**src/rtl/alarm_led_pkg.sv**
```systemverilog
// ============================================================================
// Module      : alarm_led_pkg
// Description : Shared state, request-priority and LED colour definitions.
// Revision    : 1.0
// ============================================================================
`default_nettype none

package alarm_led_pkg;

  typedef enum logic [2:0] {
    ST_IDLE     = 3'd0,
    ST_ARMED    = 3'd1,
    ST_ENTRY    = 3'd2,
    ST_ALARM    = 3'd3,
    ST_DISARMED = 3'd4,
    ST_TEST     = 3'd5
  } state_e;

  typedef enum logic [2:0] {
    REQ_NONE    = 3'd0,
    REQ_DISARM  = 3'd1,
    REQ_TRIGGER = 3'd2,
    REQ_ARM     = 3'd3,
    REQ_TEST    = 3'd4
  } req_e;

  // Bit positions in the request vector; higher bit wins.
  localparam int c_REQ_BIT_DISARM  = 3;
  localparam int c_REQ_BIT_TRIGGER = 2;
  localparam int c_REQ_BIT_ARM     = 1;
  localparam int c_REQ_BIT_TEST    = 0;

  localparam logic [2:0] c_COLOR_OFF    = 3'b000;
  localparam logic [2:0] c_COLOR_WHITE  = 3'b001;
  localparam logic [2:0] c_COLOR_YELLOW = 3'b010;
  localparam logic [2:0] c_COLOR_CYAN   = 3'b011;
  localparam logic [2:0] c_COLOR_RED    = 3'b100;
  localparam logic [2:0] c_COLOR_GREEN  = 3'b110;

  function automatic req_e top_request(input logic [3:0] reqs);
    if (reqs[c_REQ_BIT_DISARM])       return REQ_DISARM;
    else if (reqs[c_REQ_BIT_TRIGGER]) return REQ_TRIGGER;
    else if (reqs[c_REQ_BIT_ARM])     return REQ_ARM;
    else if (reqs[c_REQ_BIT_TEST])    return REQ_TEST;
    else                              return REQ_NONE;
  endfunction

  // Requests a state listens to; everything else is ignored before arbitration.
  function automatic logic [3:0] req_mask(input state_e st);
    logic [3:0] m;
    m = '0;
    case (st)
      ST_IDLE:     begin m[c_REQ_BIT_ARM] = 1'b1; m[c_REQ_BIT_TEST] = 1'b1; end
      ST_ARMED:    begin m[c_REQ_BIT_DISARM] = 1'b1; m[c_REQ_BIT_TRIGGER] = 1'b1; end
      ST_ENTRY:    m[c_REQ_BIT_DISARM] = 1'b1;
      ST_ALARM:    m[c_REQ_BIT_DISARM] = 1'b1;
      ST_DISARMED: m[c_REQ_BIT_ARM] = 1'b1;
      ST_TEST:     m[c_REQ_BIT_ARM] = 1'b1;
      default:     m = '0;
    endcase
    return m;
  endfunction

  function automatic logic [2:0] color_of(input state_e st);
    case (st)
      ST_ARMED:    return c_COLOR_CYAN;
      ST_ENTRY:    return c_COLOR_YELLOW;
      ST_ALARM:    return c_COLOR_RED;
      ST_DISARMED: return c_COLOR_GREEN;
      ST_TEST:     return c_COLOR_WHITE;
      default:     return c_COLOR_OFF;
    endcase
  endfunction

  function automatic logic is_timed(input state_e st);
    return (st == ST_ENTRY) || (st == ST_DISARMED) || (st == ST_TEST);
  endfunction

endpackage

`default_nettype wire

```
**src/rtl/alarm_led_timer.sv**
```systemverilog
// ============================================================================
// Module      : alarm_led_timer
// Description : Loadable down-counter that stops at zero; clear beats load.
// Revision    : 1.0
// ============================================================================
`default_nettype none

module alarm_led_timer #(
  parameter int WIDTH = 8
) (
  input  logic             clk,
  input  logic             rst_n,
  input  logic             load,
  input  logic [WIDTH-1:0] value,
  input  logic             clear,
  output logic [WIDTH-1:0] count,
  output logic             expired
);

  logic [WIDTH-1:0] r_count;

  always_ff @(posedge clk or negedge rst_n) begin
    if (!rst_n) begin
      r_count <= '0;
    end else if (clear) begin
      r_count <= '0;
    end else if (load) begin
      r_count <= value;
    end else if (r_count != '0) begin
      r_count <= r_count - WIDTH'(1);
    end
  end

  assign count   = r_count;
  assign expired = (r_count == '0);

endmodule

`default_nettype wire

```
**src/rtl/alarm_led_sequencer.sv**
```systemverilog
// ============================================================================
// Module      : alarm_led_sequencer
// Description : Alarm panel state machine driving an RGB LED mode code.
//               Define ALARM_LED_SEQUENCER_TEST_EN to build in the lamp test.
// Revision    : 1.0
// ============================================================================
`default_nettype none

module alarm_led_sequencer
  import alarm_led_pkg::*;
#(
  parameter int ENTRY_DELAY_CYC  = 500000000,
  parameter int SUCCESS_HOLD_CYC = 100000000,
  parameter int TEST_HOLD_CYC    = 50000000
) (
  input  logic       clk,
  input  logic       rst_n,
  input  logic       arm_req,
  input  logic       disarm_req,
  input  logic       trigger,
  input  logic       test_req,
  output logic [2:0] color_code,
  output logic [2:0] state,
  output logic       alarm_active,
  output logic       timer_busy
);

  localparam int c_MAX_CYC = (ENTRY_DELAY_CYC > SUCCESS_HOLD_CYC)
                           ? ((ENTRY_DELAY_CYC > TEST_HOLD_CYC) ? ENTRY_DELAY_CYC : TEST_HOLD_CYC)
                           : ((SUCCESS_HOLD_CYC > TEST_HOLD_CYC) ? SUCCESS_HOLD_CYC : TEST_HOLD_CYC);
  localparam int c_TIMER_W = $clog2(c_MAX_CYC) + 1;

  localparam logic [c_TIMER_W-1:0] c_ENTRY_LOAD  = c_TIMER_W'(ENTRY_DELAY_CYC - 1);
  localparam logic [c_TIMER_W-1:0] c_DISARM_LOAD = c_TIMER_W'(SUCCESS_HOLD_CYC - 1);
`ifdef ALARM_LED_SEQUENCER_TEST_EN
  localparam logic [c_TIMER_W-1:0] c_TEST_LOAD   = c_TIMER_W'(TEST_HOLD_CYC - 1);
`endif

  state_e                 r_state;
  logic [2:0]             r_color;
  logic                   r_alarm;
  state_e                 w_next;
  req_e                   w_req;
  logic [3:0]             w_reqs;
  logic                   w_test_req;
  logic                   w_load;
  logic                   w_clear;
  logic [c_TIMER_W-1:0]   w_load_val;
  logic [c_TIMER_W-1:0]   w_count;
  logic                   w_expired;

`ifdef ALARM_LED_SEQUENCER_TEST_EN
  assign w_test_req = test_req;
`else
  assign w_test_req = test_req & 1'b0;
`endif

  always_comb begin
    w_reqs     = {disarm_req, trigger, arm_req, w_test_req} & req_mask(r_state);
    w_req      = top_request(w_reqs);
    w_next     = r_state;
    w_load_val = '0;

    case (r_state)
      ST_IDLE: begin
        if (w_req == REQ_ARM) w_next = ST_ARMED;
`ifdef ALARM_LED_SEQUENCER_TEST_EN
        else if (w_req == REQ_TEST) w_next = ST_TEST;
`endif
      end
      ST_ARMED: begin
        if (w_req == REQ_DISARM)       w_next = ST_DISARMED;
        else if (w_req == REQ_TRIGGER) w_next = ST_ENTRY;
      end
      // Disarm beats expiry in the final entry cycle.
      ST_ENTRY: begin
        if (w_req == REQ_DISARM) w_next = ST_DISARMED;
        else if (w_expired)      w_next = ST_ALARM;
      end
      ST_ALARM: begin
        if (w_req == REQ_DISARM) w_next = ST_DISARMED;
      end
      ST_DISARMED: begin
        if (w_req == REQ_ARM) w_next = ST_ARMED;
        else if (w_expired)   w_next = ST_IDLE;
      end
`ifdef ALARM_LED_SEQUENCER_TEST_EN
      ST_TEST: begin
        if (w_req == REQ_ARM) w_next = ST_ARMED;
        else if (w_expired)   w_next = ST_IDLE;
      end
`endif
      default: w_next = ST_IDLE;
    endcase

    w_load  = is_timed(w_next) && (w_next != r_state);
    w_clear = is_timed(r_state) && !is_timed(w_next);

    case (w_next)
      ST_ENTRY:    w_load_val = c_ENTRY_LOAD;
      ST_DISARMED: w_load_val = c_DISARM_LOAD;
`ifdef ALARM_LED_SEQUENCER_TEST_EN
      ST_TEST:     w_load_val = c_TEST_LOAD;
`endif
      default:     w_load_val = '0;
    endcase
  end

  // Outputs are registered from the next state so they move on the transition edge.
  always_ff @(posedge clk or negedge rst_n) begin
    if (!rst_n) begin
      r_state <= ST_IDLE;
      r_color <= c_COLOR_OFF;
      r_alarm <= 1'b0;
    end else begin
      r_state <= w_next;
      r_color <= color_of(w_next);
      r_alarm <= (w_next == ST_ALARM);
    end
  end

  alarm_led_timer #(
    .WIDTH (c_TIMER_W)
  ) u_timer (
    .clk     (clk),
    .rst_n   (rst_n),
    .load    (w_load),
    .value   (w_load_val),
    .clear   (w_clear),
    .count   (w_count),
    .expired (w_expired)
  );

  assign state        = r_state;
  assign color_code   = r_color;
  assign alarm_active = r_alarm;
  assign timer_busy   = (w_count != '0);

endmodule

`default_nettype wire

```
**config.mk**
```make
export PLATFORM = ihp-sg13g2
export DESIGN_NAME = alarm_led_sequencer
export DESIGN_NICKNAME = d
export VERILOG_FILES = /design/src/rtl/alarm_led_pkg.sv /design/src/rtl/alarm_led_timer.sv /design/src/rtl/alarm_led_sequencer.sv
export SDC_FILE = /design/constraint.sdc
export NUM_CORES = 1
export LEC_CHECK = 0
export ABC_AREA = 1
export BUFFER_PORTS_ARGS = -buffer_cell sg13g2_buf_2
export CORE_MARGIN = 30
export CORE_UTILIZATION = 50
export DETAILED_ROUTE_END_ITERATION = 8
export PLACE_DENSITY = 0.69
export SYNTH_ARGS = -nofsm -noshare
export SYNTH_HDL_FRONTEND = slang
export SYNTH_HIERARCHICAL = 1
export SYNTH_SLANG_ARGS = --single-unit
```
**constraint.sdc**
```tcl
create_clock -name clk -period 3.6 [get_ports clk]
set_clock_uncertainty 0.2 [all_clocks]
set_input_delay 0.9 -clock clk [delete_from_list [all_inputs] [get_ports clk]]
set_output_delay 0.9 -clock clk [all_outputs]
set_load 0.05 [all_outputs]
```
==> results of run 1 <==
-- cells in the final DEF, fill, tap and decap left out, types with 8 or more instances in the layout --
cell type  Yosys  final
nor2_1        28     28
nand3_1       16     16
buf_2          0     12
buf_1          9     25
o21ai_1       33     33
nor3_2        17     17
buf_4          0      9
inv_1         33     36
nand2b_1       8      8
dfrbpq_1      37     37
nor4_1        10     10
a21oi_1        9      9
nand2_1       31     31
nor3_1        25     25
nor2_2        10     10
-- worst register-to-register path: cells and delay by family, from the launching register on --
kind / cells / stage delay [ns]
flops: 1 / 0.23
compound gates: 3 / 0.28
buf+inv: 5 / 0.68
simple gates: 10 / 1.25
-- area by class of cell --
| class | instances | area (sq um) | area share (%) |
|---|---|---|---|
| clock buffer | 9 | 131 | 2.88 |
| clock inverter | 3 | 16.3 | 0.359 |
| inverter | 35 | 194 | 4.27 |
| multi-input combinational | 214 | 2050 | 45.1 |
| sequential | 37 | 1810 | 39.9 |
| tie | 7 | 50.8 | 1.12 |
| timing repair buffer | 37 | 290 | 6.39 |
-- sequential cells by signal (all words and copies together) (netlist names) --
signal	cells
state	3
u_timer/count	30
alarm_active	1
color_code	3
-- worst max-delay path by stage --
stage | to | slack [ns] | cells past startpoint | startpoint
2_1_floorplan | u_timer/count[13] | 1.06 | 18 | u_timer/count[0]
3_3_place_gp | u_timer/count[11] | 0.92 | 18 | u_timer/count[0]
3_5_place_dp | u_timer/count[11] | 0.87 | 18 | u_timer/count[0]
4_1_cts | u_timer/count[11] | 0.86 | 18 | u_timer/count[0]
5_1_grt | u_timer/count[11] | 0.55 | 18 | u_timer/count[0]
6_report | u_timer/count[11] | 0.86 | 18 | u_timer/count[0]
-- per-stage QoR --
| step | power [mW] | hold slack (ns) | cells | setup WS (ns) | utilization, % |
|---|---|---|---|---|---|
| after detailed placement | 1.85 | 0.146 | 330 | 0.874 | 52.9 |
| after global placement | 1.83 | 0.142 | 330 | 0.922 | 52.9 |
| after CTS | 2.05 | 0.157 | 342 | 0.855 | 54.6 |
| after floorplan | 1.64 | 0.102 | 305 | 1.06 | - |
| final | 2.04 | 0.151 | 342 | 0.860 | 54.6 |
| after global routing | 2.18 | 0.173 | 342 | 0.546 | 54.6 |
-- kinds of logic after synthesis --
family	share of synthesized area [%]
DFF	42.7
and+or+nand+nor	37.7
AOI/OAI and AO/OA	10.2
other	0.171
buffers and inverters	8.81
xor gates and xnor gates	0.342
-- per-layer routing --
| layer | GRT usage (%) | up-vias | part of all wire (%) |
|---|---|---|---|
| Metal3 | 7.03 | 35 | 43 |
| Metal2 | 11.5 | 887 | 54 |
| Metal4 | 0.116 | 2 | 2.4 |
| Metal5 | 0 | - | 0.078 |
| Metal1 | - | 1106 | - |
-- power breakdown --
group / switching (mW) / internal (mW)
Combinational: 0.516 / 0.373
Clock: 0.0968 / 0.0940
Sequential: 0.114 / 0.851
==> flow_summary.toml, run 1 <==
[placement]
hpwlAfterDp_um = 5780
placed_cell_area_sq_mm = 0.00440
place.gp.congestion = 0.487
portBuffers = 12

[yosys]
synth_top_area_share_pct = 42.7
seq_area_frac_synth_pct = 42.7
synth_area_leaders = "dfrbpq_1, o21ai_1, nor3_2, nor3_1, nand2_1"
synth_top_flop_cell = "dfrbpq_1"
synth.cell_area_sq_mm = 0.00424
syn_inst = 299
yosysWarnings = 4
synth_commonest_cells = "dfrbpq_1, inv_1, o21ai_1, nand2_1, nor2_1"
synth_seq_cells = 37
syn_avg_cell_area_sq_um = 14.2
synth_area_leader_cell = "dfrbpq_1"
yosysMostFrequentCell = "dfrbpq_1"
synth_cell_types = 28

[final_layout]
fin_area_sq_mm = 0.00454
fill_cells = 481
area_growth_pct = 7.10
n_antenna_cell = 0
drive_above_1_share_pct = 16.1
fin_nets = 347

[sta]
setup_viol = 0
relSlewSlack_pct = 87.9
drv_fanout = 0
drv_slew = 0
grt_setup_unrepaired = "no"
max_freq_ghz = 0.365
finalCriticalPeriod_ns = 2.74
hold_viol = 0
period_share_pct = 76.1
tightest_slew_ns = 0.302
finalSetupTns_ns = 0

[power_and_ir_drop]
power.density_mw_per_mm2 = 450
p_leak_nw = 254
ir_worst_vdd_mv = 3.10

[drt]
dr.first_iter.drc_count = 191
drt-pass1-iter-count = 4
wl_metal3_um = 3310
metal2Wirelength_um = 4140
drtAntennaViolNets = 0
drc = 0
num_vias = 2030
dr_wl_metal4_um = 186
drt-total-wl_um = 7650
routed_via_density = 5.94
avgRoutedWirePerCell_um = 22.4

[grt]
grt_start_max_net_pins = 9
grt_util_all_layers_pct = 4.54
globalRouteOverflowTotal = 0
grt_pass1_vias = 2013
grt_pass1_wl_um = 12000
antenna_found_initial = 0

[critical_path]
r2r-start = "u_timer/count[0]"
crit_fanout = 8
cp_slowest_stage_delay_ns = 0.23
path_class = "reg2reg"
arrival_ns = 2.65
worst-r2r-cell-count = 18
slowest_stage = "dfrbpq_1"
cp.required_ns = 3.51
critical_path.top_delay_family = "simple AND/OR/NAND/NOR gates"
crit_chain = "nor2_2 > nand4_1 > nor3_2 > nand4_1 > buf_1 > nor3_2 > nand4_1 > inv_1 > nor3_1 > a21oi_1 > nand2_2 > nor2b_2 > inv_1 > buf_1 > buf_1 > o21ai_1 > a21oi_1 > nor2b_2"
r2r_end = "u_timer/count[11]"
r2r_slack_ns = 0.86
cp.buffers_inverters = 5
crit_path_start_kind = "flop"
end_kind = "flop"

[hold_path]
worst_hold_path.endpoint = "u_timer/count[27]"
hp-class = "reg2reg"
hp-start = "u_timer/count[27]"
whs_path_depth = 2

[clocking]
clk_pin_slew_worst_paths_ns = 0.04
root_buffer = "buf_4"
cts_buffers = 9
cts_buffer_depth = 2
worstSkewPairLatency_ns = 0.23
hold_buffers = 0
cts_sinks = 37
cts_resized = 0
cts_setup_buffers = 0
cts_tree = "done"
htreeDepth = 3

[job]
maxCapViolCount = 0

[floorplan]
die_h_um = 152
rows = 24
die_area_sq_mm = 0.0231
tap_cells = 0
ios = 14
fp.coreArea_sq_mm = 0.00832
die_x_um = 152
initial_core_util_pct = 51.0

[run_status]
status = "complete, no violations"
Power figures use the tool's default switching activity.
==> inputs of run 2 (changes only) <==
- PLACE_DENSITY: 0.69 -> 0.72
- clock period: 3.6 -> 2.3 ns (I/O delays scaled with it)
==> run 2 against run 1 <==
  * Maximum frequency rose by 21%
  * Largest power group is now combinational cells
  * Critical path depth did not move
  * Register-to-register slack got worse by 0.83 ns
  * Setup slack got worse by 0.83 ns
  * Routed wire length rose by 9.8%
  * Largest cell class unchanged
  * Sequential cell count did not move
==> flow_summary.toml, run 2 (synthesis results as in run 1) <==
[critical_path]
crit_path_start_kind = "flop"
critical_path.top_delay_family = "simple AND/OR/NAND/NOR gates"
crit_start = "u_timer/count[0]"
cp.required_ns = 2.20
r2r_slack_ns = 0.03
r2r-start = "u_timer/count[0]"
cp.buffers_inverters = 3
crit_fanout = 6
crit_chain = "nor2_2 > nand4_1 > buf_1 > nor3_2 > nand4_1 > nor3_2 > nand4_1 > inv_1 > nand2_2 > nor2_2 > nor2_2 > nand3_1 > nand2_2 > nor2b_2 > nor2_2 > nor2b_2 > buf_8 > nor3_2"
arrival_ns = 2.17
path_class = "reg2reg"
cp_slowest_stage_delay_ns = 0.19
crit_path_frequent_cell = "nor2_2"
end_kind = "flop"
slowest_stage = "dfrbpq_2"

[grt]
globalRouteOverflowTotal = 0
antenna_found_initial = 0
grt_util_metal2_pct = 12.8
busiest_layer = "Metal2"
grt_pass1_wl_um = 13200
use_metal3_pct = 7.49
grt_util_all_layers_pct = 4.93
grt_start_max_net_pins = 9
grt_pass1_vias = 2253
metal4_usage_pct = 0

[power_and_ir_drop]
internal-power_mw = 2.27
combinationalPowerShare_pct = 48.5
p_leak_nw = 228
pwr-share-seq_pct = 43.1
p_clk_share_pct = 8.4
power.density_mw_per_mm2 = 690
power.switching_mw = 1.25
swShare_pct = 35.5
p_total_mw = 3.51
ir_worst_vdd_mv = 4.71

[sta]
hold_viol = 0
period_share_pct = 98.8
setup_viol = 0
grt_setup_unrepaired = "yes"
finalCriticalPeriod_ns = 2.27
drv_fanout = 0
drv_slew = 0
tightest_slew_ns = 0.260
max_freq_ghz = 0.440
relSlewSlack_pct = 89.6

[floorplan]
fp.coreArea_sq_mm = 0.00832
die_area_sq_mm = 0.0231
tap_cells = 0
die_h_um = 152
initial_core_util_pct = 51.0
rows = 24
ios = 14
die_x_um = 152

[job]
maxCapViolCount = 0

[final_layout]
area_growth_pct = 20.0
n_antenna_cell = 0
multi_input_area_sq_mm = 0.00212
layoutNonFillerInstCount = 385
layout_commonest_cell = "buf_1"
final-seq-area_sq_mm = 0.00182
most-common-layout-cells = "buf_1, dfrbpq_1, o21ai_1"
drive_above_1_share_pct = 23.6
finish.utilization_pct = 61.2
largest_reg_flops = 30
fin_nets = 390
fill_cells = 457

[clocking]
cts_sinks = 37
worstSkewPairLatency_ns = 0.22
htreeDepth = 3
clk_pin_slew_worst_paths_ns = 0.04
cts_buffers = 9
root_buffer = "buf_4"
hold_buffers = 0
cts_buffer_depth = 2
cts_tree = "done"

[drt]
num_vias = 2267
drt-total-wl_um = 8390
drtAntennaViolNets = 0
dr.first_iter.drc_count = 203
drt-pass1-iter-count = 4
drc = 0
avgRoutedWirePerCell_um = 21.8
routed_via_density = 5.89

[placement]
hpwlAfterDp_um = 6150
place.gp.congestion = 0.484
post-place-cells = 340
portBuffers = 12

[run_status]
status = "complete, no violations"

[hold_path]
hp-class = "reg2reg"
hp-start = "u_timer/count[27]"
==> run 2: power by group through the flow <==
| stage | Sequential (mW) | Combinational, mW | Clock (mW) |
|---|---|---|---|
| floorplan | 1.54 | 1.06 | 0 |
| global placement | 1.52 | 1.43 | 0 |
| detailed placement | 1.52 | 1.48 | 0 |
| CTS | 1.51 | 1.54 | 0.303 |
| global route | 1.54 | 1.88 | 0.327 |
| finish | 1.51 | 1.70 | 0.296 |
==> run 2: routing by layer <==
metal	routed length, um	share of wire, %	vias to the layer above
Metal5	33	0.39	-
Metal1	-	-	1198
Metal4	421	5.0	3
Metal3	3380	40	75
Metal2	4560	54	991
==> run 2: area by class of cell <==
type	count	share of cell area [%]
multi-input combinational	214	41.7
tie	7	0.998
clock inverter	3	0.321
timing repair buffer	80	14.7
inverter	35	3.99
sequential	37	35.8
clock buffer	9	2.57
==> run 2: path summary, 6_finish.rpt <==
kind	cells after the start	endpoint
worst max register to register	18	u_timer/count[5]
min in group asynchronous	1	u_timer/count[27]
max in group asynchronous	2	u_timer/count[2]
worst min-delay path	2	u_timer/count[27]
worst max-delay path	18	u_timer/count[5]
worst min register to register	2	u_timer/count[27]
==> run 2: tightest hold or removal path: cells and delay by family (launching register included) <==
| family | cells | cell delay (ns) |
|---|---|---|
| AOI/OAI and AO/OA | 1 | 0.10 |
| DFF | 1 | 0.20 |
| and+or+nand+nor | 1 | 0.04 |
==> run 2: through the flow <==
stage          TNS (ns)  area, sq um  hold slack, ns  setup slack, ns
5_1_grt           -3.60         5090           0.196           -0.148
3_3_place_gp          0         4540           0.143           0.0345
4_1_cts               0         4850           0.149        0.0000773
6_report              0         5090           0.171           0.0266
2_1_floorplan     -4.81         4320           0.102           -0.188
3_5_place_dp    -0.0231         4540           0.138         -0.00935
==> run 2: what timing repair did <==
item | in CTS | in global routing
hold endpoints to repair | 0 | 0
setup buffers | 22 | 13
resized for setup | 0 | 29
pin swaps | 3 | 17
cloned | 0 | 0
endpoints found under the setup margin | 13 | 30
==> inputs of run 3 (changes only) <==
- CELL_PAD_IN_SITES_DETAIL_PLACEMENT: unset -> 1
- CELL_PAD_IN_SITES_GLOBAL_PLACEMENT: unset -> 1
- CORE_UTILIZATION: 50 -> 43
- PLACE_DENSITY: 0.72 -> unset
- PLACE_DENSITY_LB_ADDON: unset -> 0.1
==> run 3 against run 2 <==
  * Worst hold slack lost 0.015 ns
  * Routed wire length rose by 20%
  * Via count rose by 3.2%
  * Power is 3.1% higher
  * Clock-buffer cell count increased by 4
  * Maximum frequency decreased by 6.2%
  * First-iteration DRC count shrank 34%
  * Die area up 9.7%
  * The run now ends with negative setup slack unresolved
==> flow_summary.toml, run 3 (synthesis results as in run 1) <==
[run_status]
status = "complete, but fails checks"
violations = "negative setup slack"

[sta]
setup_viol = 30
tightest_slew_ns = 0.243
grt_setup_unrepaired = "yes"
layout_setup_ws_ns = -0.123
drv_fanout = 0
max_freq_ghz = 0.413
finalCriticalPeriod_ns = 2.42
period_share_pct = 105
relSlewSlack_pct = 90.3
hold_viol = 0
drv_slew = 0

[grt]
grt_pass1_vias = 2475
antenna_found_initial = 0
grt_start_max_net_pins = 9
globalRouteOverflowTotal = 0
grt_util_all_layers_pct = 5.34
grt_pass1_wl_um = 15700

[clocking]
hold_buffers = 0
htreeDepth = 3
root_buffer = "buf_4"
cts_tree = "done"
cts_sinks = 37
cts_buffer_depth = 2
cts_buffers = 9
clk_pin_slew_worst_paths_ns = 0.05
worstSkewPairLatency_ns = 0.23

[floorplan]
rows = 26
ios = 14
tap_cells = 0
initial_core_util_pct = 43.7
die_area_sq_mm = 0.0254
fp.coreArea_sq_mm = 0.00972
die_h_um = 159
die_x_um = 159

[placement]
place.gp.congestion = 0.470
post-place-cells = 361
hpwlAfterDp_um = 7290
portBuffers = 12

[drt]
drt-pass1-iter-count = 6
dr_wl_metal4_um = 228
drt-total-wl_um = 10100
routed_via_density = 5.72
metal2Wirelength_um = 5700
drc = 0
drtAntennaViolNets = 0
dr.first_iter.drc_count = 133
avgRoutedWirePerCell_um = 24.7
wl_metal3_um = 4160
num_vias = 2340

[final_layout]
fill_cells = 722
drive_above_1_share_pct = 20.8
layoutNonFillerInstCount = 409
n_antenna_cell = 0
layout_commonest_cell = "buf_1"
most-common-layout-cells = "buf_1, dfrbpq_1, inv_1, o21ai_1, nand2_1"
fin_nets = 410
finish.utilization_pct = 53.6
area_growth_pct = 22.9
largest_reg_flops = 30

[critical_path]
crit_chain = "nor2_2 > nand4_1 > buf_4 > nor3_2 > buf_1 > nand4_1 > buf_2 > nor3_2 > nand4_1 > inv_1 > nand2_2 > nor2_2 > nor2_2 > nand3_1 > nand2_2 > nor2b_2 > nor2_2 > nor2b_2 > buf_8 > nor3_2"
worst-r2r-cell-count = 20
r2r_end = "u_timer/count[2]"
critical_path.top_delay_family = "simple AND/OR/NAND/NOR gates"
crit_fanout = 8
cp_slowest_stage_delay_ns = 0.20
slowest_stage = "dfrbpq_2"
path_class = "reg2reg"
cp.buffers_inverters = 5
crit_path_frequent_cell = "nor2_2"
arrival_ns = 2.31
end_kind = "flop"
crit_path_start_kind = "flop"
cp.required_ns = 2.19
r2r_slack_ns = -0.12
r2r-start = "u_timer/count[0]"

[hold_path]
hp-start = "u_timer/count[27]"
whs_path_depth = 2
worst_hold_path.endpoint = "u_timer/count[27]"
hp-class = "reg2reg"

[power_and_ir_drop]
combinationalPowerShare_pct = 49.4
ir_worst_vdd_mv = 9.93
power.density_mw_per_mm2 = 695
pwr-share-seq_pct = 41.1
p_leak_nw = 263
internal-power_mw = 2.30
swShare_pct = 36.5
p_clk_share_pct = 9.5
power.switching_mw = 1.32

[job]
maxCapViolCount = 0
run 3: cell type report:
type                            instances  area [sq um]  area share [%]
Inverter                               35           203            3.90
Timing Repair Buffer                  100           871            16.7
Clock inverter                          3          16.3           0.313
Tie cell                                7          50.8           0.975
Multi-Input combinational cell        214          2090            40.2
Sequential cell                        37          1820            34.9
Clock buffer                           13           160            3.06
run 3: worst max path at each step:
stage | start | to | slack, ns | cells after the start
6_report | u_timer/count[0] | u_timer/count[2] | -0.12 | 20
2_1_floorplan | u_timer/count[1] | u_timer/count[13] | -0.19 | 18
5_1_grt | u_timer/count[1] | u_timer/count[2] | -0.31 | 19
4_1_cts | u_timer/count[0] | u_timer/count[8] | -0.004 | 18
3_3_place_gp | u_timer/count[3] | u_timer/count[2] | -0.05 | 17
3_5_place_dp | u_timer/count[3] | u_timer/count[4] | -0.08 | 17
run 3: power groups by stage:
stage	clock [mW]	combinational (mW)	sequential, mW
final	0.342	1.79	1.49
after global routing	0.377	1.98	1.52
after CTS	0.349	1.64	1.48
after detailed placement	0	1.60	1.50
after global placement	0	1.55	1.49
after floorplan	0	1.06	1.54
run 3: per-stage QoR:
| step | TNS (ns) | power (mW) | hold slack, ns | setup WS [ns] | area [sq um] |
|---|---|---|---|---|---|
| detailed placement | -1.47 | 3.10 | 0.131 | -0.0810 | 4680 |
| global placement | -0.590 | 3.04 | 0.132 | -0.0480 | 4680 |
| CTS | -0.00397 | 3.47 | 0.143 | -0.00397 | 5060 |
| global route | -7.97 | 3.88 | 0.180 | -0.311 | 5210 |
| floorplan | -4.81 | 2.60 | 0.102 | -0.188 | 4320 |
| finish | -2.37 | 3.62 | 0.157 | -0.123 | 5210 |
run 3: metal layers:
layer / vias to the layer above / part of all wire, % / global-route usage, %
Metal5: - / 0 / 0
Metal4: 0 / 2.3 / 0.105
Metal3: 38 / 41 / 8.19
Metal2: 1058 / 56 / 13.7
Metal1: 1244 / - / -
run 3: worst register-to-register path, stage delays in order, from the launching register on:
cell	delay [ns]
dfrbpq_2	0.20
nor2_2	0.07
nand4_1	0.11
buf_4	0.11
nor3_2	0.10
buf_1	0.11
nand4_1	0.10
buf_2	0.11
nor3_2	0.08
nand4_1	0.17
inv_1	0.10
nand2_2	0.06
nor2_2	0.07
nor2_2	0.05
nand3_1	0.06
nand2_2	0.07
nor2b_2	0.09
nor2_2	0.07
nor2b_2	0.15
buf_8	0.12
nor3_2	0.10
run 3: what timing repair did:
action | CTS | global route
resized for setup | 2 | 20
setup endpoints to repair | 27 | 30
pin swaps | 5 | 17
setup buffers | 27 | 9
